This run uses the IHP SG13G2 PDK with a modified .lib file. The gates' delay, capacitance and power values were changed, so the results differ from those of the original IHP SG13G2. The other PDK files (.lef, .gds, wire RC) are unchanged.

$ cat config.mk
export PLATFORM = ihp-sg13g2
export DESIGN_NAME = s_cycle_arbiter
export DESIGN_NICKNAME = d
export VERILOG_FILES = /design/src/rtl/s_cycle_arbiter.sv
export SDC_FILE = /design/constraint.sdc
export NUM_CORES = 1
export LEC_CHECK = 0
export ABC_AREA = 0
export BUFFER_PORTS_ARGS = -buffer_cell sg13g2_buf_2
export CAP_MARGIN = 15
export CORE_MARGIN = 20
export CORE_UTILIZATION = 57
export CTS_BUF_LIST = sg13g2_buf_16
export DETAILED_ROUTE_END_ITERATION = 10
export LIB_FILES = /design/modified/sg13g2_stdcell_typ_1p20V_25C.lib
export PLACE_DENSITY = 0.95
export SETUP_SLACK_MARGIN = 0.2
export SYNTH_ARGS = -nofsm -noshare
export SYNTH_HDL_FRONTEND = slang
export SYNTH_SLANG_ARGS = --single-unit
$ cat constraint.sdc
create_clock -name SIM_CLK -period 1.5 [get_ports SIM_CLK]
set_input_delay 0.15 -clock SIM_CLK [delete_from_list [all_inputs] [get_ports SIM_CLK]]
set_output_delay 0.15 -clock SIM_CLK [all_outputs]
set_load 0.1 [all_outputs]
$ cat src/rtl/s_cycle_arbiter.sv
// Memory-cycle controller for the S address register: runs the 12-timepulse cycle,
// arbitrates S loads among CTR/SEQ/MON and sequences the S and parity strobes.
module s_cycle_arbiter #(
    parameter int ADDR_W       = 12,
    parameter int ALARM_THRESH = 2,
    parameter int STARVE_MAX   = 4
) (
    input  logic              SIM_CLK,
    input  logic              SIM_RST,
    input  logic              EN,
    input  logic              CTR_REQ,
    input  logic [ADDR_W-1:0] CTR_ADDR,
    input  logic              SEQ_REQ,
    input  logic              SEQ_WR,
    input  logic [ADDR_W-1:0] SEQ_ADDR,
    input  logic              MON_REQ,
    input  logic              MON_WR,
    input  logic [ADDR_W-1:0] MON_ADDR,
    input  logic              PAR_OK,
    input  logic              ALARM_CLR,
    output logic [2:0]        GNT,
    output logic [3:0]        TP,
    output logic              CSG,
    output logic              WSG_n,
    output logic [ADDR_W-1:0] WL_OUT,
    output logic              TPARG_n,
    output logic              PCHK,
    output logic              PALE,
    output logic [7:0]        ERR_CNT,
    output logic              BUSY
);

    localparam logic [2:0] GNT_SEQ    = 3'b001;
    localparam logic [2:0] GNT_CTR    = 3'b010;
    localparam logic [2:0] GNT_MON    = 3'b100;
    localparam logic [3:0] TP_LAST    = 4'd12;
    localparam logic [7:0] STARVE_LIM = 8'(STARVE_MAX);
    localparam logic [2:0] FAIL_LIM   = 3'(ALARM_THRESH);
    localparam logic [2:0] FAIL_SAT   = 3'd7;
    localparam logic [7:0] ERR_SAT    = 8'd255;

    // Timepulse state
    logic [3:0]        tp_q, tp_d;
    logic              en_q, en_d;

    // Grant state for the current cycle
    logic [2:0]        gnt_q, gnt_d;
    logic [ADDR_W-1:0] addr_q, addr_d;
    logic              wr_q, wr_d;
    logic [7:0]        starve_q, starve_d;

    // Parity bookkeeping
    logic [2:0]        fail_q, fail_d;
    logic              pale_q, pale_d;
    logic [7:0]        err_q, err_d;

    // Registered strobes
    logic              csg_q, csg_d;
    logic              wsg_n_q, wsg_n_d;
    logic [ADDR_W-1:0] wl_q, wl_d;
    logic              pchk_q, pchk_d;
    logic              tparg_n_q, tparg_n_d;

    logic              arb_now;
    logic [2:0]        win;
    logic              granted;
    logic              hit_tp1;
    logic              hit_tp2;
    logic              hit_tp7;
    logic              hit_tp10;
    logic [2:0]        fail_base;
    logic              pale_base;

    always_comb begin
        tp_d = tp_q;
        if (EN) begin
            tp_d = (tp_q == TP_LAST) ? 4'd1 : tp_q + 4'd1;
        end
        // en_q remembers that the last clock entered the timepulse now in tp_q
        en_d = EN;
    end

    assign arb_now = EN && (tp_q == TP_LAST);

    always_comb begin
        win = 3'b000;
        if (MON_REQ && (starve_q == STARVE_LIM)) begin
            win = GNT_MON;
        end else if (CTR_REQ) begin
            win = GNT_CTR;
        end else if (SEQ_REQ) begin
            win = GNT_SEQ;
        end else if (MON_REQ) begin
            win = GNT_MON;
        end
    end

    always_comb begin
        gnt_d    = gnt_q;
        addr_d   = addr_q;
        wr_d     = wr_q;
        starve_d = starve_q;
        if (arb_now) begin
            gnt_d = win;
            case (win)
                GNT_CTR: begin
                    addr_d = CTR_ADDR;
                    wr_d   = 1'b1;
                end
                GNT_SEQ: begin
                    addr_d = SEQ_ADDR;
                    wr_d   = SEQ_WR;
                end
                GNT_MON: begin
                    addr_d = MON_ADDR;
                    wr_d   = MON_WR;
                end
                default: begin
                    addr_d = '0;
                    wr_d   = 1'b0;
                end
            endcase
            if (!MON_REQ || (win == GNT_MON)) begin
                starve_d = '0;
            end else if (starve_q != STARVE_LIM) begin
                starve_d = starve_q + 8'd1;
            end
        end
    end

    assign granted  = |gnt_q;
    assign hit_tp1  = granted && en_q && (tp_q == 4'd1);
    assign hit_tp2  = granted && en_q && (tp_q == 4'd2);
    assign hit_tp7  = granted && en_q && (tp_q == 4'd7);
    assign hit_tp10 = granted && en_q && (tp_q == 4'd10);

    always_comb begin
        csg_d     = hit_tp1;
        wsg_n_d   = !hit_tp2;
        wl_d      = hit_tp2 ? addr_q : '0;
        // CTR cycles are read-modify-write, so they get both the check and the generate
        pchk_d    = hit_tp7 && (!wr_q || (gnt_q == GNT_CTR));
        tparg_n_d = !(hit_tp10 && wr_q);
    end

    always_comb begin
        fail_base = ALARM_CLR ? 3'd0 : fail_q;
        pale_base = ALARM_CLR ? 1'b0 : pale_q;
        fail_d    = fail_base;
        pale_d    = pale_base;
        err_d     = err_q;
        if (pchk_d) begin
            if (!PAR_OK) begin
                if (err_q != ERR_SAT) begin
                    err_d = err_q + 8'd1;
                end
                fail_d = (fail_base == FAIL_SAT) ? FAIL_SAT : fail_base + 3'd1;
                if (fail_d >= FAIL_LIM) begin
                    pale_d = 1'b1;
                end
            end else begin
                fail_d = 3'd0;
            end
        end
    end

    always_ff @(posedge SIM_CLK) begin
        if (!SIM_RST) begin
            tp_q      <= TP_LAST;
            en_q      <= 1'b0;
            gnt_q     <= 3'b000;
            addr_q    <= '0;
            wr_q      <= 1'b0;
            starve_q  <= '0;
            fail_q    <= 3'd0;
            pale_q    <= 1'b0;
            err_q     <= 8'd0;
            csg_q     <= 1'b0;
            wsg_n_q   <= 1'b1;
            wl_q      <= '0;
            pchk_q    <= 1'b0;
            tparg_n_q <= 1'b1;
        end else begin
            tp_q      <= tp_d;
            en_q      <= en_d;
            gnt_q     <= gnt_d;
            addr_q    <= addr_d;
            wr_q      <= wr_d;
            starve_q  <= starve_d;
            fail_q    <= fail_d;
            pale_q    <= pale_d;
            err_q     <= err_d;
            csg_q     <= csg_d;
            wsg_n_q   <= wsg_n_d;
            wl_q      <= wl_d;
            pchk_q    <= pchk_d;
            tparg_n_q <= tparg_n_d;
        end
    end

    assign GNT     = gnt_q;
    assign BUSY    = granted;
    assign TP      = tp_q;
    assign CSG     = csg_q;
    assign WSG_n   = wsg_n_q;
    assign WL_OUT  = wl_q;
    assign TPARG_n = tparg_n_q;
    assign PCHK    = pchk_q;
    assign PALE    = pale_q;
    assign ERR_CNT = err_q;

endmodule

$ cat ihp-sg13g2_excerpts/config.mk
# From ihp-sg13g2/config.mk (excerpt)
# The design's config.mk overrides what is set with ?=.
export DONT_USE_CELLS += \
sg13g2_lgcp_1 \
sg13g2_sighold \
sg13g2_slgcp_1 \
sg13g2_dfrbp_2
export IO_PLACER_V ?= Metal2
export IO_PLACER_H ?= Metal3
export CORE_MARGIN ?= 17.5
export PLACE_DENSITY ?= 0.65
export MIN_ROUTING_LAYER    ?= Metal2
export MAX_ROUTING_LAYER    ?= Metal5
$ cat ihp-sg13g2_excerpts/tech.lef
# From ihp-sg13g2/lef/sg13g2_tech.lef (excerpt)
LAYER Metal2
  TYPE ROUTING ;
  DIRECTION VERTICAL ;
  PITCH 0.48 ;
  WIDTH 0.20 ;
END Metal2
LAYER Metal3
  TYPE ROUTING ;
  DIRECTION HORIZONTAL ;
  PITCH 0.42 ;
  WIDTH 0.20 ;
END Metal3
LAYER Metal4
  TYPE ROUTING ;
  DIRECTION VERTICAL ;
  PITCH 0.48 ;
  WIDTH 0.20 ;
END Metal4
LAYER Metal5
  TYPE ROUTING ;
  DIRECTION HORIZONTAL ;
  PITCH 0.42 ;
  WIDTH 0.20 ;
END Metal5
# From ihp-sg13g2/lef/sg13g2_stdcell.lef (excerpt)
SITE CoreSite
  CLASS CORE ;
  SIZE 0.48 BY 3.78 ;
END CoreSite
$ cat ihp-sg13g2_excerpts/setRC.tcl
# From ihp-sg13g2/setRC.tcl (excerpt)
# Resistance in kohm and capacitance in pF, per um of wire. Final timing uses extracted values instead.
set_layer_rc -layer Metal2 -resistance 2.53519E-03 -capacitance 1.69121E-04
set_layer_rc -layer Metal3 -resistance 1.54329E-03 -capacitance 1.82832E-04
set_layer_rc -layer Metal4 -resistance 6.31424E-04 -capacitance 1.66454E-04
set_layer_rc -layer Metal5 -resistance 6.84051E-04 -capacitance 8.57431E-05
set_wire_rc -signal -resistance 2.07259E-03 -capacitance 1.73072E-04
set_wire_rc -clock -resistance 2.48603E-03 -capacitance 1.44812E-04
$ cat ihp-sg13g2_excerpts/modified/cells.lib
/* modified .lib: these are not the original PDK's values */
/* An excerpt, not the whole library; the values are the modified ones that the flow read. Cells:
   for some kinds of gate, the type with the most instances after synthesis of run 1. Some cells of
   the worst setup path after layout of run 1 are included. Some of that path's arcs have their
   delay table, with only the index points near the path's slews and loads. Where several tables fit
   an arc's edges, the slowest sets its delay; tables that set no delay on this path are left out.
   The other tables are samples, cut to their first index points. Everything else is left out. */
/* /design/modified/sg13g2_stdcell_typ_1p20V_25C.lib (modified) */
library (sg13g2_stdcell_typ_1p20V_25C) {
  delay_model : table_lookup;
  capacitive_load_unit (1,pf);
  leakage_power_unit : "1pW";
  time_unit : "1ns";
  voltage_unit : "1V";
  nom_voltage : 1.2;
  power_lut_template (POWER_7x7ds1) {
    variable_1 : input_transition_time;
    variable_2 : total_output_net_capacitance;
  }
  lu_table_template (TIMING_DELAY_7x7ds1) {
    variable_1 : input_net_transition;
    variable_2 : total_output_net_capacitance;
  }
  power_lut_template (passive_POWER_7x1ds1) {
    variable_1 : input_transition_time;
  }
  cell (sg13g2_a21oi_1) {
    area : 9.072;
    cell_leakage_power : 117.911;
    pin (Y) {
      direction : "output";
      function : "!((A1*A2)+B1)";
      max_capacitance : 0.3;
      timing () {
        related_pin : "A2";
        timing_sense : negative_unate;
        timing_type : combinational;
        cell_fall (TIMING_DELAY_7x7ds1) {
          index_1 ("0.0186, 0.0966");
          index_2 ("0.001, 0.0234");
          values ( \
            "0.0253613, 0.0801809", \
            "0.0420646, 0.101838" \
          );
        }
      }
      internal_power () {
        related_pin : "B1";
        rise_power (POWER_7x7ds1) {
          index_1 ("0.0186, 0.0966");
          index_2 ("0.001, 0.0234, 0.039");
          values ( \
            "0.00231502, 0.00277691, 0.0027343", \
            "0.00225366, 0.00252001, 0.00256959" \
          );
        }
      }
    }
    pin (A1) {
      direction : "input";
      capacitance : 0.0029235;
      rise_capacitance : 0.00289634;
      fall_capacitance : 0.00295066;
    }
    pin (A2) {
      direction : "input";
      capacitance : 0.00295801;
      rise_capacitance : 0.00300295;
      fall_capacitance : 0.00291307;
    }
    pin (B1) {
      direction : "input";
      capacitance : 0.00279194;
      rise_capacitance : 0.00286034;
      fall_capacitance : 0.00272356;
    }
  }
  cell (sg13g2_a22oi_1) {
    area : 10.8486;
    pin (Y) {
      direction : "output";
      function : "!((A1*A2)+(B1*B2))";
      max_capacitance : 0.3;
      timing () {
        related_pin : "B1";
        timing_sense : negative_unate;
        timing_type : combinational;
        when : "(A1 * !A2)";
        cell_rise (TIMING_DELAY_7x7ds1) {
          index_1 ("0.0186, 0.0966");
          index_2 ("0.001, 0.0234, 0.039");
          values ( \
            "0.0330671, 0.109785, 0.162102", \
            "0.0508043, 0.130632, 0.18311" \
          );
        }
      }
    }
    pin (A1) {
      direction : "input";
      capacitance : 0.0030105;
      rise_capacitance : 0.00298815;
      fall_capacitance : 0.00303285;
    }
    pin (A2) {
      direction : "input";
      capacitance : 0.00300282;
      rise_capacitance : 0.00305265;
      fall_capacitance : 0.002953;
    }
    pin (B1) {
      direction : "input";
      capacitance : 0.00294673;
      rise_capacitance : 0.0030798;
      fall_capacitance : 0.00281368;
    }
    pin (B2) {
      direction : "input";
      capacitance : 0.00292493;
      rise_capacitance : 0.00298643;
      fall_capacitance : 0.00286344;
    }
  }
  cell (sg13g2_and2_1) {
    area : 9.072;
    cell_leakage_power : 236.689;
    pin (X) {
      direction : "output";
      function : "(A*B)";
      max_capacitance : 0.3;
      timing () {
        related_pin : "B";
        timing_sense : positive_unate;
        timing_type : combinational;
        cell_fall (TIMING_DELAY_7x7ds1) {
          index_1 ("0.174, 0.3294");
          index_2 ("0.001, 0.0234");
          values ( \
            "0.106359, 0.158278", \
            "0.135707, 0.190686" \
          );
        }
      }
    }
    pin (A) {
      direction : "input";
      capacitance : 0.00233916;
      rise_capacitance : 0.00234082;
      fall_capacitance : 0.00233748;
    }
    pin (B) {
      direction : "input";
      capacitance : 0.00233323;
      rise_capacitance : 0.00238234;
      fall_capacitance : 0.00228412;
    }
  }
  cell (sg13g2_buf_1) {
    area : 7.2576;
    cell_leakage_power : 101.492;
    pin (X) {
      direction : "output";
      function : "A";
      max_capacitance : 0.3;
      timing () {
        related_pin : "A";
        timing_sense : positive_unate;
        timing_type : combinational;
        cell_fall (TIMING_DELAY_7x7ds1) {
          index_1 ("0.0186, 0.0966, 0.174");
          index_2 ("0.0234, 0.039");
          values ( \
            "0.0884706, 0.117075", \
            "0.116552, 0.14521", \
            "0.13404, 0.162788" \
          );
        }
      }
    }
    pin (A) {
      direction : "input";
      capacitance : 0.00287451;
      rise_capacitance : 0.00291177;
      fall_capacitance : 0.00283724;
    }
  }
  cell (sg13g2_dfrbpq_1) {
    area : 48.9888;
    cell_leakage_power : 449.254;
    pin (Q) {
      direction : "output";
      function : "IQ";
      max_capacitance : 0.3;
      timing () {
        related_pin : "CLK";
        timing_sense : non_unate;
        timing_type : rising_edge;
        cell_fall (TIMING_DELAY_7x7ds1) {
          index_1 ("0.0186, 0.0966");
          index_2 ("0.0234, 0.039");
          values ( \
            "0.169386, 0.197422", \
            "0.199951, 0.228098" \
          );
        }
      }
    }
    pin (CLK) {
      direction : "input";
      capacitance : 0.0026312;
      rise_capacitance : 0.00282088;
      fall_capacitance : 0.00240989;
      internal_power () {
        rise_power (passive_POWER_7x1ds1) {
          index_1 ("0.0186, 0.0966, 0.174");
          values ( \
            "0.0129248, 0.0124728, 0.0125037" \
          );
        }
      }
    }
    pin (D) {
      direction : "input";
      capacitance : 0.00134864;
      rise_capacitance : 0.00133905;
      fall_capacitance : 0.00135823;
    }
    pin (RESET_B) {
      direction : "input";
      capacitance : 0.00483233;
      rise_capacitance : 0.00484176;
      fall_capacitance : 0.00482446;
    }
    ff (IQ,IQN) {
      clear : "RESET_B'";
      clocked_on : "CLK";
      next_state : "D";
    }
  }
  cell (sg13g2_inv_1) {
    area : 5.4432;
    cell_leakage_power : 93.8748;
    pin (Y) {
      direction : "output";
      function : "!(A)";
      max_capacitance : 0.3;
      timing () {
        related_pin : "A";
        timing_sense : negative_unate;
        timing_type : combinational;
        cell_rise (TIMING_DELAY_7x7ds1) {
          index_1 ("0.0186, 0.0966, 0.174");
          index_2 ("0.001, 0.0234");
          values ( \
            "0.0123388, 0.0509381", \
            "0.0239, 0.0764274", \
            "0.0296756, 0.096618" \
          );
        }
      }
    }
    pin (A) {
      direction : "input";
      capacitance : 0.00301082;
      rise_capacitance : 0.00306516;
      fall_capacitance : 0.0029565;
    }
  }
  cell (sg13g2_mux2_1) {
    area : 18.144;
    cell_leakage_power : 364.582;
    pin (X) {
      direction : "output";
      function : "(!S*A0)+(S*A1)";
      max_capacitance : 0.3;
      timing () {
        related_pin : "A0";
        timing_sense : positive_unate;
        timing_type : combinational;
        cell_rise (TIMING_DELAY_7x7ds1) {
          index_1 ("0.0186, 0.0966, 0.174");
          index_2 ("0.001, 0.0234, 0.039");
          values ( \
            "0.0521009, 0.0986729, 0.127947", \
            "0.0755211, 0.122313, 0.15165", \
            "0.0914583, 0.138839, 0.16827" \
          );
        }
      }
    }
    pin (A0) {
      direction : "input";
      capacitance : 0.00294738;
      rise_capacitance : 0.00299239;
      fall_capacitance : 0.00290236;
    }
    pin (A1) {
      direction : "input";
      capacitance : 0.00305769;
      rise_capacitance : 0.00310251;
      fall_capacitance : 0.00301286;
    }
    pin (S) {
      direction : "input";
      capacitance : 0.00535333;
      rise_capacitance : 0.00540239;
      fall_capacitance : 0.00530427;
    }
  }
  cell (sg13g2_nand2_1) {
    area : 7.2576;
    cell_leakage_power : 115.369;
    pin (Y) {
      direction : "output";
      function : "!(A*B)";
      max_capacitance : 0.3;
      internal_power () {
        related_pin : "B";
        rise_power (POWER_7x7ds1) {
          index_1 ("0.0186, 0.0966");
          index_2 ("0.001, 0.0234, 0.039");
          values ( \
            "0.00182224, 0.00196007, 0.00193701", \
            "0.00167973, 0.0018329, 0.00183776" \
          );
        }
      }
    }
    pin (A) {
      direction : "input";
      capacitance : 0.00256848;
      rise_capacitance : 0.0026056;
      fall_capacitance : 0.00253136;
    }
    pin (B) {
      direction : "input";
      capacitance : 0.00265053;
      rise_capacitance : 0.00275547;
      fall_capacitance : 0.00254558;
    }
  }
  cell (sg13g2_nand4_1) {
    area : 10.8864;
    pin (Y) {
      direction : "output";
      function : "!(A*B*C*D)";
      max_capacitance : 0.3;
      timing () {
        related_pin : "B";
        timing_sense : negative_unate;
        timing_type : combinational;
        cell_fall (TIMING_DELAY_7x7ds1) {
          index_1 ("0.0966, 0.174, 0.3294");
          index_2 ("0.001, 0.0234");
          values ( \
            "0.0873941, 0.253103", \
            "0.103982, 0.280436", \
            "0.127951, 0.330145" \
          );
        }
      }
    }
    pin (A) {
      direction : "input";
      capacitance : 0.00255522;
      rise_capacitance : 0.0025832;
      fall_capacitance : 0.00252723;
    }
    pin (B) {
      direction : "input";
      capacitance : 0.0026792;
      rise_capacitance : 0.00276521;
      fall_capacitance : 0.00259318;
    }
    pin (C) {
      direction : "input";
      capacitance : 0.00269587;
      rise_capacitance : 0.00279319;
      fall_capacitance : 0.00259855;
    }
    pin (D) {
      direction : "input";
      capacitance : 0.00266941;
      rise_capacitance : 0.00277793;
      fall_capacitance : 0.0025609;
    }
  }
  cell (sg13g2_nor2_1) {
    area : 7.2576;
    cell_leakage_power : 74.6312;
    pin (Y) {
      direction : "output";
      function : "!(A+B)";
      max_capacitance : 0.3;
    }
    pin (A) {
      direction : "input";
      capacitance : 0.00380085;
      rise_capacitance : 0.00376523;
      fall_capacitance : 0.00383647;
    }
    pin (B) {
      direction : "input";
      capacitance : 0.00364882;
      rise_capacitance : 0.00374096;
      fall_capacitance : 0.00355668;
    }
  }
  cell (sg13g2_nor4_1) {
    area : 10.8864;
    pin (Y) {
      direction : "output";
      function : "!(A+B+C+D)";
      max_capacitance : 0.3;
      timing () {
        related_pin : "A";
        timing_sense : negative_unate;
        timing_type : combinational;
        cell_rise (TIMING_DELAY_7x7ds1) {
          index_1 ("0.0186, 0.0966");
          index_2 ("0.001, 0.0234, 0.039");
          values ( \
            "0.111235, 0.367298, 0.543331", \
            "0.135515, 0.392326, 0.568805" \
          );
        }
      }
    }
    pin (A) {
      direction : "input";
      capacitance : 0.00373344;
      rise_capacitance : 0.0036905;
      fall_capacitance : 0.00377636;
    }
    pin (B) {
      direction : "input";
      capacitance : 0.00375375;
      rise_capacitance : 0.00374234;
      fall_capacitance : 0.00376515;
    }
    pin (C) {
      direction : "input";
      capacitance : 0.00371541;
      rise_capacitance : 0.00373271;
      fall_capacitance : 0.0036981;
    }
    pin (D) {
      direction : "input";
      capacitance : 0.00354074;
      rise_capacitance : 0.00365557;
      fall_capacitance : 0.00342591;
    }
  }
  cell (sg13g2_o21ai_1) {
    area : 9.072;
    cell_leakage_power : 197.558;
    pin (Y) {
      direction : "output";
      function : "!((A1+A2)*B1)";
      max_capacitance : 0.3;
      timing () {
        related_pin : "A1";
        timing_sense : negative_unate;
        timing_type : combinational;
        cell_rise (TIMING_DELAY_7x7ds1) {
          index_1 ("0.0186, 0.0966");
          index_2 ("0.001, 0.0234, 0.039");
          values ( \
            "0.0501311, 0.16772, 0.248238", \
            "0.0715112, 0.192024, 0.272754" \
          );
        }
      }
    }
    pin (A1) {
      direction : "input";
      capacitance : 0.00313554;
      rise_capacitance : 0.00322169;
      fall_capacitance : 0.0030494;
    }
    pin (A2) {
      direction : "input";
      capacitance : 0.00310676;
      rise_capacitance : 0.00328061;
      fall_capacitance : 0.0029329;
    }
    pin (B1) {
      direction : "input";
      capacitance : 0.00298496;
      rise_capacitance : 0.00306865;
      fall_capacitance : 0.00290127;
    }
  }
  cell (sg13g2_or3_1) {
    area : 12.7008;
    cell_leakage_power : 124.361;
    pin (X) {
      direction : "output";
      function : "(A+B+C)";
      max_capacitance : 0.3;
      timing () {
        related_pin : "A";
        timing_sense : positive_unate;
        timing_type : combinational;
        cell_rise (TIMING_DELAY_7x7ds1) {
          index_1 ("0.0186, 0.0966, 0.174");
          index_2 ("0.001, 0.0234");
          values ( \
            "0.050354, 0.103114", \
            "0.0822448, 0.135312", \
            "0.103926, 0.157845" \
          );
        }
      }
    }
    pin (A) {
      direction : "input";
      capacitance : 0.00233481;
      rise_capacitance : 0.00234433;
      fall_capacitance : 0.00232529;
    }
    pin (B) {
      direction : "input";
      capacitance : 0.00227487;
      rise_capacitance : 0.00230794;
      fall_capacitance : 0.00224179;
    }
    pin (C) {
      direction : "input";
      capacitance : 0.00216277;
      rise_capacitance : 0.00224945;
      fall_capacitance : 0.0020761;
    }
  }
  cell (sg13g2_tiehi) {
    area : 7.2576;
    cell_leakage_power : 80.1312;
    pin (L_HI) {
      direction : "output";
      function : "1";
    }
  }
  cell (sg13g2_xnor2_1) {
    area : 14.5152;
    cell_leakage_power : 185.029;
    pin (Y) {
      direction : "output";
      function : "!(A^B)";
      max_capacitance : 0.3;
      timing () {
        related_pin : "A";
        timing_sense : non_unate;
        timing_type : combinational;
        cell_rise (TIMING_DELAY_7x7ds1) {
          index_1 ("0.0186, 0.0966");
          index_2 ("0.001, 0.0234");
          values ( \
            "0.0527642, 0.180823", \
            "0.0794797, 0.212026" \
          );
        }
      }
    }
    pin (A) {
      direction : "input";
      capacitance : 0.00640884;
      rise_capacitance : 0.00644668;
      fall_capacitance : 0.006371;
    }
    pin (B) {
      direction : "input";
      capacitance : 0.00580067;
      rise_capacitance : 0.00582496;
      fall_capacitance : 0.00577639;
    }
  }
}
The following results are with the modified .lib, not the original.
-- Yosys cells after proc, flatten, opt, wreduce, memory -nomap -nowiden
Index checks and enable logic that the tools add are counted.
- bits in registers: 57
- bits in latches: 0
- bits in writable memories: 0
- ROM bits: 0
- input port bits: 46
- output and inout port bits: 33
- memories kept: 0
- $add $sub $neg: 4
- multipliers: 0
- divide/modulo/power cells: 0
- magnitude comparators: 1
- equal/unequal tests: 13
- shifts and indexed selects: 0
- mux-type cells: 17
- bitwise gates (word level): 1
- reductions and logical operators: 20
- operators with widths (kind ; count):
    12-bit one-hot mux with 3 select lines ; 1
    3-bit 2-to-1 mux ; 8
    8-bit by 1-bit adder with 8-bit output, second input constant ; 2
    8-bit 2-to-1 mux ; 2
    1-bit logical AND ; 9
    4-bit equality test, second input constant ; 2
    8-bit by 3-bit equality test with 1-bit output, second input constant ; 1
    8-bit by 3-bit inequality test with 1-bit output, second input constant ; 1
    8-bit inequality test, second input constant ; 1
    3-bit by 2-bit equality test with 1-bit output, second input constant ; 2
    3-bit equality test, second input constant ; 2
    4-bit by 1-bit adder with 4-bit output, second input constant ; 1
    4-bit by 1-bit equality test with 1-bit output, second input constant ; 1
    4-bit by 2-bit equality test with 1-bit output, second input constant ; 1
    4-bit by 3-bit equality test with 1-bit output, second input constant ; 1
    1-bit logical NOT ; 4
    1-bit 2-to-1 mux ; 4
    4-bit 2-to-1 mux ; 1
    2-bit AND reduction ; 2
    3-bit by 1-bit adder with 3-bit output, second input constant ; 1
    3-bit by 1-bit equality test with 1-bit output, second input constant ; 1
    3-bit by 2-bit >= comparator with 1-bit output, second input constant ; 1
    1-bit one-hot mux with 3 select lines ; 1
    3-bit AND reduction ; 1
    other kinds (4) ; 5

-- Longest topological paths before layout
Gate-level depths: netlist of run 1.
- word-level depth: 8
- gate-level depth with buffers: 7

-- Least setup slack after synthesis of run 1
No wires, ideal clock.
- path kind: flip-flop to flip-flop
- start point: register gnt_q[0] (netlist: GNT[0])
- end point: register wl_q[10] (netlist: WL_OUT[10])
- setup time: 93 ps
- arrival time: 1391 ps
- data required time: 1407 ps
- setup slack: 16 ps
- cell stages (with the launch flop): 7
- path buffers: 1
- period minus slack after synthesis: 1484 ps
- cells stage by stage: dfrbpq_1 -> or3_1 -> nand2_2 -> or3_2 -> nor3_2 -> buf_2 -> and2_1
- word-level cells in the longest chain between the ends: 4
- RTL lines (what ; line ; text):
    start, declared ; 47 ; logic [2:0] gnt_q, gnt_d;
    start signal, assigned ; 186 ; gnt_q <= gnt_d;
    3-bit OR reduction ; 131 ; assign granted = |gnt_q;
    net BUSY ; 30 ; output logic BUSY
    1-bit logical AND (2 in series) ; 133 ; assign hit_tp2 = granted && en_q && (tp_q == 4'd2);
    2-bit AND reduction (no line) ; n/a ;
    end signal, assigned ; 195 ; wl_q <= wl_d;
    end, declared ; 60 ; logic [ADDR_W-1:0] wl_q, wl_d;
The timed path passes the listed nets, and every way through them passes these cells.
A chain may end at the register's enable or synchronous reset.

-- Worst setup path in the final report of run 1
- start point: register starve_q[3]
- end point: register addr_q[8]
- word-level cells in the longest chain between the ends: 5
- elaborated cells between the ends (all ways): 7
- RTL lines (what ; line ; text):
    start, declared ; 50 ; logic [7:0] starve_q, starve_d;
    start signal, assigned ; 189 ; starve_q <= starve_d;
    8-bit by 3-bit equality test with 1-bit output (*) ; 87 ; if (MON_REQ && (starve_q == STARVE_LIM)) begin
    1-bit logical AND (*) ; 87 ;
    3-bit 2-to-1 mux (*) ; 87 ;
    3-bit equality test (tied with other cells) ; 105 ; case (win)
    12-bit one-hot mux with 3 select lines (*) ; 105 ;
    end signal, assigned ; 187 ; addr_q <= addr_d;
    end, declared ; 48 ; logic [ADDR_W-1:0] addr_q, addr_d;
Every way passes the cells marked *; elsewhere a longest branch is shown, timed or not.

-- Cells and area after synthesis of run 1, for the excerpt's cell types
- instances and area (cell ; count ; area (um2)):
    dfrbpq_1 ; 57 ; 2792.4
    nand2_1 ; 25 ; 181.4
    a21oi_1 ; 23 ; 208.7
    nor2_1 ; 21 ; 152.4
    and2_1 ; 19 ; 172.4
    o21ai_1 ; 19 ; 172.4
    a22oi_1 ; 17 ; 184.4
    inv_1 ; 16 ; 87.1
    mux2_1 ; 9 ; 163.3
    nand4_1 ; 9 ; 98.0
    xnor2_1 ; 6 ; 87.1
    buf_1 ; 6 ; 43.5
    or3_1 ; 3 ; 38.1
    nor4_1 ; 3 ; 32.7
    tiehi ; 1 ; 7.3
    types not in the excerpt (17) ; 56 ; 640.5
    total ; 290 ; 5061.5

-- Slew, load and delay along the final worst setup path of run 1
Loads are pin plus wire capacitance. Wire resistance can move a delay away from a plain table lookup.
- path kind: flip-flop to flip-flop
- launch clock arrival: 0.1785 ns
- arc by arc (cell ; pins ; edges ; wire delay to the input (ns) ; slew at the input (ns) ; fanout ; output load (pF) ; arc delay (ns) ; output arrival (ns)):
    dfrbpq_1 ; CLK -> Q ; rise -> fall ; 0.0000 ; 0.0185 ; 6 ; 0.0311 ; 0.1829 ; 0.3614
    nor4_1 ; A -> Y ; fall -> rise ; 0.0004 ; 0.0817 ; 2 ; 0.0127 ; 0.2644 ; 0.6262
    nand4_1 ; B -> Y ; rise -> fall ; 0.0000 ; 0.2514 ; 4 ; 0.0208 ; 0.2827 ; 0.9090
    and2_1 ; B -> X ; fall -> fall ; 0.0006 ; 0.2473 ; 4 ; 0.0217 ; 0.1693 ; 1.0788
    buf_1 ; A -> X ; fall -> fall ; 0.0001 ; 0.0701 ; 6 ; 0.0288 ; 0.1168 ; 1.1957
    a22oi_1 ; B1 -> Y ; fall -> rise ; 0.0004 ; 0.0782 ; 1 ; 0.0127 ; 0.0878 ; 1.2839
    a21oi_1 ; A2 -> Y ; rise -> fall ; 0.0003 ; 0.0835 ; 1 ; 0.0145 ; 0.0745 ; 1.3587
- arrival time: 1.3591 ns
- data required time: 1.5849 ns
- setup slack: 0.2258 ns

The following results are with the modified .lib, not the original.
==> summary.txt, run 1 <==
STA
  • Worst Tran Pin Value: 0.3772 ns
  • Post-layout min period: 1.274 ns
  • Setup TNS: 0 ns
  • Final period util: 84.95%
  • Final setup violation count: 0
  • RSZ-0062 raised after global routing: no
  • Slew Limit Fails: 0
  • Max Clk Rate: 784.8 MHz
  • Fin. Hold Viols: 0
  • Clock skew: 0.009739 ns
  • Relative slew slack: 84.96%
  • Max-fanout violation count: 1

Placement
  • Placed Area: 0.006189 sq mm
  • RePlAce Congestion: 0.4982
  • I/O Buffers: 78
  • HPWL after DPL: 8685 um

Routing
  • Avg WL per Cell: 32.50 um
  • Metal4 WL: 1916 um
  • Metal2 wire length: 8032 um
  • Drc violations: 0
  • Via Count: 2986
  • Initial detailed-routing violation count: 324
  • Via/cell ratio: 6.491
  • Pre-antenna DRT Iters: 4
  • Routed WL: 14950 um
  • Antenna-violating nets left: 0
  • Metal3 WL: 4980 um

Synthesis
  • Synth Area per Inst: 17.46 sq um
  • Compound-cell area share of the yosys netlist: 12.25%
  • Post-Syn Instances: 290
  • Post-synthesis mux area share: 3.226%
  • Most frequent cell after synthesis: dfrbpq_1
  • Synth cell count leaders: dfrbpq_1 (57), nand2_1 (25), a21oi_1 (23), nor2_1 (21)
  • Leading area contributor after synthesis: dfrbpq_1
  • Most used DFF post-synth: dfrbpq_1
  • Largest family of logic cells by synthesized area: simple AND/OR/NAND/NOR gates
  • XOR/XNOR Fraction of Synth Area: 2.868%
  • Synthesized area: 0.005062 sq mm
  • Count of state elements after synthesis: 57
  • Synth warn: 1
  • Synth top area share: 55.17%
  • Simple-Gate Fraction of Synth Area: 22.58%
  • Top cells by area, synth: dfrbpq_1 (55%), a21oi_1 (4.1%), a22oi_1 (3.6%), nand2_1 (3.6%), and2_1 (3.4%)
  • Synth cell types: 32
  • Sequential-to-total area share from yosys stat: 55.17%

Pwr
  • Combinational Power Share: 7.3%
  • Max VDD drop: 0.01086 V
  • Switching part of the total power: 18.51%
  • Internal Power: 4.486 mW
  • Clock share of power: 46.9%
  • LEAKAGE: 178.0 nW
  • Flop pwr share: 45.8%
  • Switch Pwr: 1.019 mW
  • P per Cell Area: 778.2 mW/mm^2

Setup path
  • Critical path class: flip-flop to flip-flop
  • Worst r2r src: starve_q[3]
  • FF-to-FF path depth: 6
  • R2R Setup Slk: 0.23 ns
  • WP buf/inv: 1
  • Crit path DAT: 1.36 ns
  • Setup crit start: starve_q[3]
  • Critical path launch point type: flip-flop
  • CP peak stage delay: 0.28 ns
  • Worst reg2reg endpoint: addr_q[8]
  • Crit path depth: 6
  • Crit end category: flip-flop
  • CP max FO: 6
  • Critical path's slowest cell: nand4_1
  • Worst path required time: 1.58 ns
  • Cells along the critical path: nor4_1 -> nand4_1 -> and2_1 -> buf_1 -> a22oi_1 -> a21oi_1
  • Crit path max-delay family: simple AND/OR/NAND/NOR gates

Final layout
  • Share of layout cells above drive strength 1: 24.13%
  • Register Area: 0.002798 sq mm
  • Final core area utilization: 82.89%
  • Multi-input logic area: 0.002074 sq mm
  • Layout fillers: 275
  • ANT cells: 0
  • Final Net Count: 495
  • Syn-to-layout area delta: 39.75%
  • Design Area, Final: 0.007074 sq mm

Hold path
  • Hold Path Sink: addr_q[0]
  • Hold depth: 3
  • Worst hold path type: primary input to flip-flop
  • Hold Path Origin: MON_ADDR[0]

Die
  • Initial Utilization: 59.31%
  • Die span in y: 134.2 um
  • Core footprint: 0.008535 sq mm
  • Cell Rows: 24
  • Die area: 0.01802 sq mm
  • Die Span X: 134.2 um
  • # Taps: 0
  • Top Ports: 79

Outcome
  • Failing checks: fanout limit
  • Status: finished with violations

Clocking
  • TritonCTS Buffers: 17
  • CTS tree: built
  • Clock Sinks: 57
  • H-tree depth: 4
  • Cts repair resizes: 0
  • Clk pin slew, worst setup/hold paths: 0.02 ns
  • Max Root-Sink Buffers: 2
  • Clock Latency Late Sink: 0.19 ns
  • Root Driver: buf_16

GRT
  • Initial antenna violation count: 0
  • Largest net degree at the start of global routing: 17
  • Vias in the first global route: 2772
  • GR Overflow Total: 0
  • GRT Util Overall: 10.97%
  • First-pass GRT wire length: 20810 um

Job
  • Maxcap violations: 0
-- power by group through the flow --
stage	Clock, mW	Sequential, mW	Combinational [mW]
4_1_cts	2.58	2.52	0.376
3_3_place_gp	0	2.53	0.344
2_1_floorplan	0	2.58	0.192
6_report	2.58	2.52	0.403
3_5_place_dp	0	2.53	0.355
5_1_grt	2.65	2.53	0.424
-- per-layer routing --
metal   global-route usage, %  part of all wire (%)
Metal2                  32.79                    54
Metal3                  12.56                    33
Metal4                  1.434                    13
Metal5                      0                  0.14
-- state kept, by name, summed over array words and instances (netlist names) --
register	flops
WL_OUT	12
addr_q	12
ERR_CNT	8
starve_q	8
TP	4
GNT	3
fail_q	3
CSG	1
PALE	1
PCHK	1
TPARG_n	1
WSG_n	1
en_q	1
wr_q	1
-- cell usage in the layout, fill, tap and decap left out, types with 2 or more instances in the layout --
| cell type | Yosys | layout |
|---|---|---|
| nand2b_1 | 6 | 6 |
| dfrbpq_2 | 0 | 3 |
| or3_1 | 3 | 2 |
| buf_16 | 0 | 17 |
| or3_2 | 1 | 2 |
| nor3_2 | 3 | 3 |
| and3_1 | 4 | 4 |
| nand4_1 | 9 | 9 |
| nor3_1 | 4 | 4 |
| nor4_1 | 3 | 3 |
| a221oi_1 | 2 | 2 |
| nand3_1 | 10 | 10 |
| a21o_1 | 2 | 2 |
| a21oi_1 | 23 | 23 |
| xor2_1 | 4 | 4 |
| nor2_1 | 21 | 21 |
| buf_1 | 6 | 15 |
| a22oi_1 | 17 | 17 |
| inv_1 | 16 | 29 |
| nor4_2 | 3 | 3 |
| and2_1 | 19 | 19 |
| tiehi | 1 | 57 |
| mux2_1 | 9 | 9 |
| dfrbpq_1 | 57 | 54 |
| o21ai_1 | 19 | 19 |
| buf_4 | 1 | 3 |
| nor2b_1 | 7 | 7 |
| xnor2_1 | 6 | 6 |
| nand2_1 | 25 | 25 |
| buf_2 | 5 | 78 |
-- worst reg2reg max path, delay by kind of cell (launching register included) --
family | cells | stage delay [ns]
buf+inv | 1 | 0.12
compound gates | 2 | 0.16
flops | 1 | 0.18
simple gates | 3 | 0.71
-- metrics by stage --
stage                     instances  hold WS [ns]  power, mW  setup slack (ns)
after floorplan                 346        0.2037      2.774            0.2406
after global placement          427        0.2091      2.873            0.3461
after detailed placement        427        0.2138      2.887            0.2877
after CTS                       457       0.06487      5.475            0.2110
after global routing            460       0.07150      5.602            0.1691
final                           460       0.09225      5.505            0.2258
-- repair_timing --
action,in CTS,in global routing
setup endpoints to repair,1,25
hold buffers,0,0
setup buffers,0,3
pin swaps,1,2
-- layout make-up --
cell class                      instances  area share [%]
Clock inverter                         13           1.000
Tie cell                               57           5.848
Timing Repair Buffer                   96           12.16
Inverter                               16           1.231
Sequential cell                        57           39.55
Clock buffer                           17           10.90
Multi-Input combinational cell        204           29.32
-- logic make-up after synthesis --
family	count (synthesis)
and+or+nand+nor	122
AOI/OAI and AO/OA	63
DFF	57
muxes	9
other	1
xor gates and xnor gates	10
buffers and inverters	28
-- how the worst max path moves through the flow --
stage / endpoint / slack, ns
floorplan: ERR_CNT[6] / 0.24
global placement: starve_q[0] / 0.35
detailed placement: ERR_CNT[6] / 0.29
CTS: ERR_CNT[6] / 0.21
global route: addr_q[8] / 0.17
finish: addr_q[8] / 0.23
No activity file was read; power rests on OpenSTA's default activity.
==> inputs of run 2 (changes only) <==
--- a/config.mk
+++ b/config.mk
@@ -9,11 +9,11 @@
 export BUFFER_PORTS_ARGS = -buffer_cell sg13g2_buf_2
 export CAP_MARGIN = 15
 export CORE_MARGIN = 20
-export CORE_UTILIZATION = 57
+export CORE_UTILIZATION = 53
 export CTS_BUF_LIST = sg13g2_buf_16
 export DETAILED_ROUTE_END_ITERATION = 10
 export LIB_FILES = /design/modified/sg13g2_stdcell_typ_1p20V_25C.lib
-export PLACE_DENSITY = 0.95
+export PLACE_DENSITY = 0.92
 export SETUP_SLACK_MARGIN = 0.2
 export SYNTH_ARGS = -nofsm -noshare
 export SYNTH_HDL_FRONTEND = slang
==> constraint.sdc (replaced) <==
create_clock -name SIM_CLK -period 1.2 [get_ports SIM_CLK]
set_input_delay 0.12 -clock SIM_CLK [delete_from_list [all_inputs] [get_ports SIM_CLK]]
set_output_delay 0.12 -clock SIM_CLK [all_outputs]
set_load 0.1 [all_outputs]
The following results are with the modified .lib, not the original.
==> run 2 against run 1 <==
  * Combinational power grew 30%
  * Critical path type unchanged
  * Non-clock buffer count grew 26
  * The run still ends with fanout limit unresolved
  * Final cell count grew 6.1%
==> summary.txt, run 2 (synthesis results as in run 1) <==
Pwr
  • Internal Power: 5.639 mW (was 4.486 mW)
  • LEAKAGE: 214.0 nW (was 178.0 nW)
  • Max VDD drop: 0.01051 V (was 0.01086 V)
  • Switching part of the total power: 18.30% (was 18.51%)
  • Combinational Power Share: 7.6% (was 7.3%)
  • Flop pwr share: 45.8% (about the same)
  • Clock share of power: 46.5% (was 46.9%)
  • Switch Pwr: 1.263 mW (was 1.019 mW)
  • P per Cell Area: 940.9 mW/mm^2 (was 778.2 mW/mm^2)

Die
  • Core footprint: 0.009208 sq mm (was 0.008535 sq mm)
  • Top Ports: 79 (unchanged)
  • Initial Utilization: 54.98% (was 59.31%)
  • # Taps: 0 (unchanged)
  • Die Span X: 137.7 um (was 134.2 um)
  • Die area: 0.01897 sq mm (was 0.01802 sq mm)
  • Die span in y: 137.7 um (was 134.2 um)
  • Cell Rows: 25 (was 24)

Setup path
  • Worst r2r src: TP[2] (was starve_q[3])
  • Worst reg2reg endpoint: GNT[0] (was addr_q[8])
  • FF-to-FF path depth: 8 (was 6)
  • Crit path DAT: 1.16 ns (was 1.36 ns)
  • Crit end category: flip-flop (unchanged)
  • Worst path required time: 1.27 ns (was 1.58 ns)
  • Crit path depth: 8 (was 6)
  • CP max FO: 8 (was 6)
  • Critical path launch point type: flip-flop (unchanged)
  • WP buf/inv: 3 (was 1)
  • Critical path's slowest cell: nor3_2 (was nand4_1)
  • Crit path to: GNT[0] (was addr_q[8])
  • Setup crit start: TP[2] (was starve_q[3])
  • Cells along the critical path: buf_2 -> nand2_2 -> nor3_2 -> buf_1 -> and2_1 -> buf_4 -> a22oi_1 -> nor2_1 (was nor4_1 -> nand4_1 -> and2_1 -> buf_1 -> a22oi_1 -> a21oi_1)
  • Critical path class: flip-flop to flip-flop (unchanged)
  • R2R Setup Slk: 0.11 ns (was 0.23 ns)
  • Crit path max-delay family: simple AND/OR/NAND/NOR gates (unchanged)
  • CP peak stage delay: 0.19 ns (was 0.28 ns)

STA
  • Final period util: 91.06% (was 84.95%)
  • Final setup violation count: 0 (unchanged)
  • Max-fanout violation count: 1 (unchanged)
  • Setup TNS: 0 ns (unchanged)
  • Relative slew slack: 84.84% (was 84.96%)
  • Fin. Hold Viols: 0 (unchanged)
  • Max Clk Rate: 915.1 MHz (was 784.8 MHz)
  • Slew Limit Fails: 0 (unchanged)
  • Worst Tran Pin Value: 0.3802 ns (was 0.3772 ns)
  • Post-layout min period: 1.093 ns (was 1.274 ns)
  • RSZ-0062 raised after global routing: yes (was no)
  • Final hold slack: 0.06748 ns (was 0.09225 ns)
  • Clock skew: 0.01772 ns (was 0.009739 ns)

Final layout
  • Final std cells w/o fill: 488 (was 460)
  • Commonest non-fill, non-tap cell in the layout: buf_2 (unchanged)
  • Design Area, Final: 0.007336 sq mm (was 0.007074 sq mm)
  • Syn-to-layout area delta: 44.91% (was 39.75%)
  • Layout fillers: 317 (was 275)
  • ANT cells: 0 (unchanged)
  • Final Net Count: 521 (was 495)
  • Commonest cells after routing, fill and taps aside: buf_2 (86), tiehi (57), dfrbpq_1 (47) (was buf_2 (78), tiehi (57), dfrbpq_1 (54))
  • Final core area utilization: 79.66% (was 82.89%)
  • Share of layout cells above drive strength 1: 27.05% (was 24.13%)

Outcome
  • Status: finished with violations (unchanged)
  • Failing checks: fanout limit (unchanged)

GRT
  • GRT Util Overall: 9.676% (was 10.97%)
  • Initial antenna violation count: 0 (unchanged)
  • First-pass GRT wire length: 20000 um (was 20810 um)
  • Vias in the first global route: 2724 (was 2772)
  • Largest net degree at the start of global routing: 17 (unchanged)
  • GR Overflow Total: 0 (unchanged)

Hold path
  • Worst hold path type: primary input to flip-flop (unchanged)

Clocking
  • CTS tree: built (unchanged)
  • Hold_buf cts: 0 (unchanged)
  • H-tree depth: 4 (unchanged)
  • Clk pin slew, worst setup/hold paths: 0.02 ns (about the same)
  • Clock Latency Late Sink: 0.19 ns (about the same)
  • Root Driver: buf_16 (unchanged)
  • Max Root-Sink Buffers: 2 (unchanged)
  • Clock Sinks: 57 (unchanged)
  • TritonCTS Buffers: 17 (unchanged)

Placement
  • Placed Instances: 430 (was 427)
  • HPWL after DPL: 8445 um (was 8685 um)
  • RePlAce Congestion: 0.5708 (was 0.4982)
  • Placed Area: 0.006225 sq mm (was 0.006189 sq mm)
  • I/O Buffers: 78 (unchanged)

Routing
  • Antenna-violating nets left: 0 (unchanged)
  • Via Count: 3124 (was 2986)
  • Avg WL per Cell: 31.06 um (was 32.50 um)
  • Pre-antenna DRT Iters: 4 (unchanged)
  • Drc violations: 0 (unchanged)
  • Routed WL: 15160 um (was 14950 um)
  • Initial detailed-routing violation count: 356 (was 324)
  • Via/cell ratio: 6.402 (was 6.491)

Job
  • Maxcap violations: 0 (unchanged)
run 2: area by class of cell:
cell class / instances / area, sq um / share of cell area [%]
tie: 57 / 413.7 / 5.639
inverter: 16 / 87.09 / 1.187
clock buffer: 17 / 771.1 / 10.51
clock inverter: 15 / 81.65 / 1.113
multi-input combinational: 204 / 2116 / 28.84
timing repair buffer: 122 / 1056 / 14.40
sequential: 57 / 2811 / 38.31
run 2: worst min-delay path by stage:
stage                     start    endpoint  slack (ns)  cells past startpoint
finish              MON_ADDR[8]   addr_q[8]        0.07                      3
global route        MON_ADDR[8]   addr_q[8]        0.04                      3
CTS                 MON_ADDR[0]   addr_q[0]        0.06                      3
detailed placement    addr_q[8]   WL_OUT[8]        0.21                      1
global placement     addr_q[10]  WL_OUT[10]        0.21                      1
floorplan                PAR_OK   fail_q[2]        0.17                      1
run 2: worst register-to-register path, delay by kind of cell (launching register included):
family,cells,stage delay [ns]
compound gates,1,0.04
buf+inv,3,0.28
flops,1,0.15
simple gates,4,0.50
run 2: through the flow:
step,setup slack (ns),power (mW)
finish,0.1072,6.902
global route,0.007811,7.044
CTS,0.1812,6.815
detailed placement,0.1515,3.616
global placement,0.1885,3.601
floorplan,0.007234,3.472
run 2: power by group through the flow:
stage	Sequential (mW)	Clock [mW]	Combinational [mW]
final	3.16	3.21	0.525
after global routing	3.17	3.32	0.557
after CTS	3.16	3.20	0.460
after detailed placement	3.17	0	0.442
after global placement	3.17	0	0.430
after floorplan	3.23	0	0.239
run 2: per-layer routing:
metal   track usage [%]  up-vias  share of wire [%]  routed length, um
Metal5                0        -              0.099                 15
Metal4           0.5640        3                 11               1714
Metal3            11.99      249                 35               5357
Metal2            28.37     1484                 53               8071
Metal1                -     1388                  -                  -
run 2: repair_timing:
item	4_1_cts	5_1_grt
setup buffers	9	17
endpoints found under the hold margin	0	0
pin swaps	6	16
gates resized for setup	2	14
setup endpoints to repair	34	48
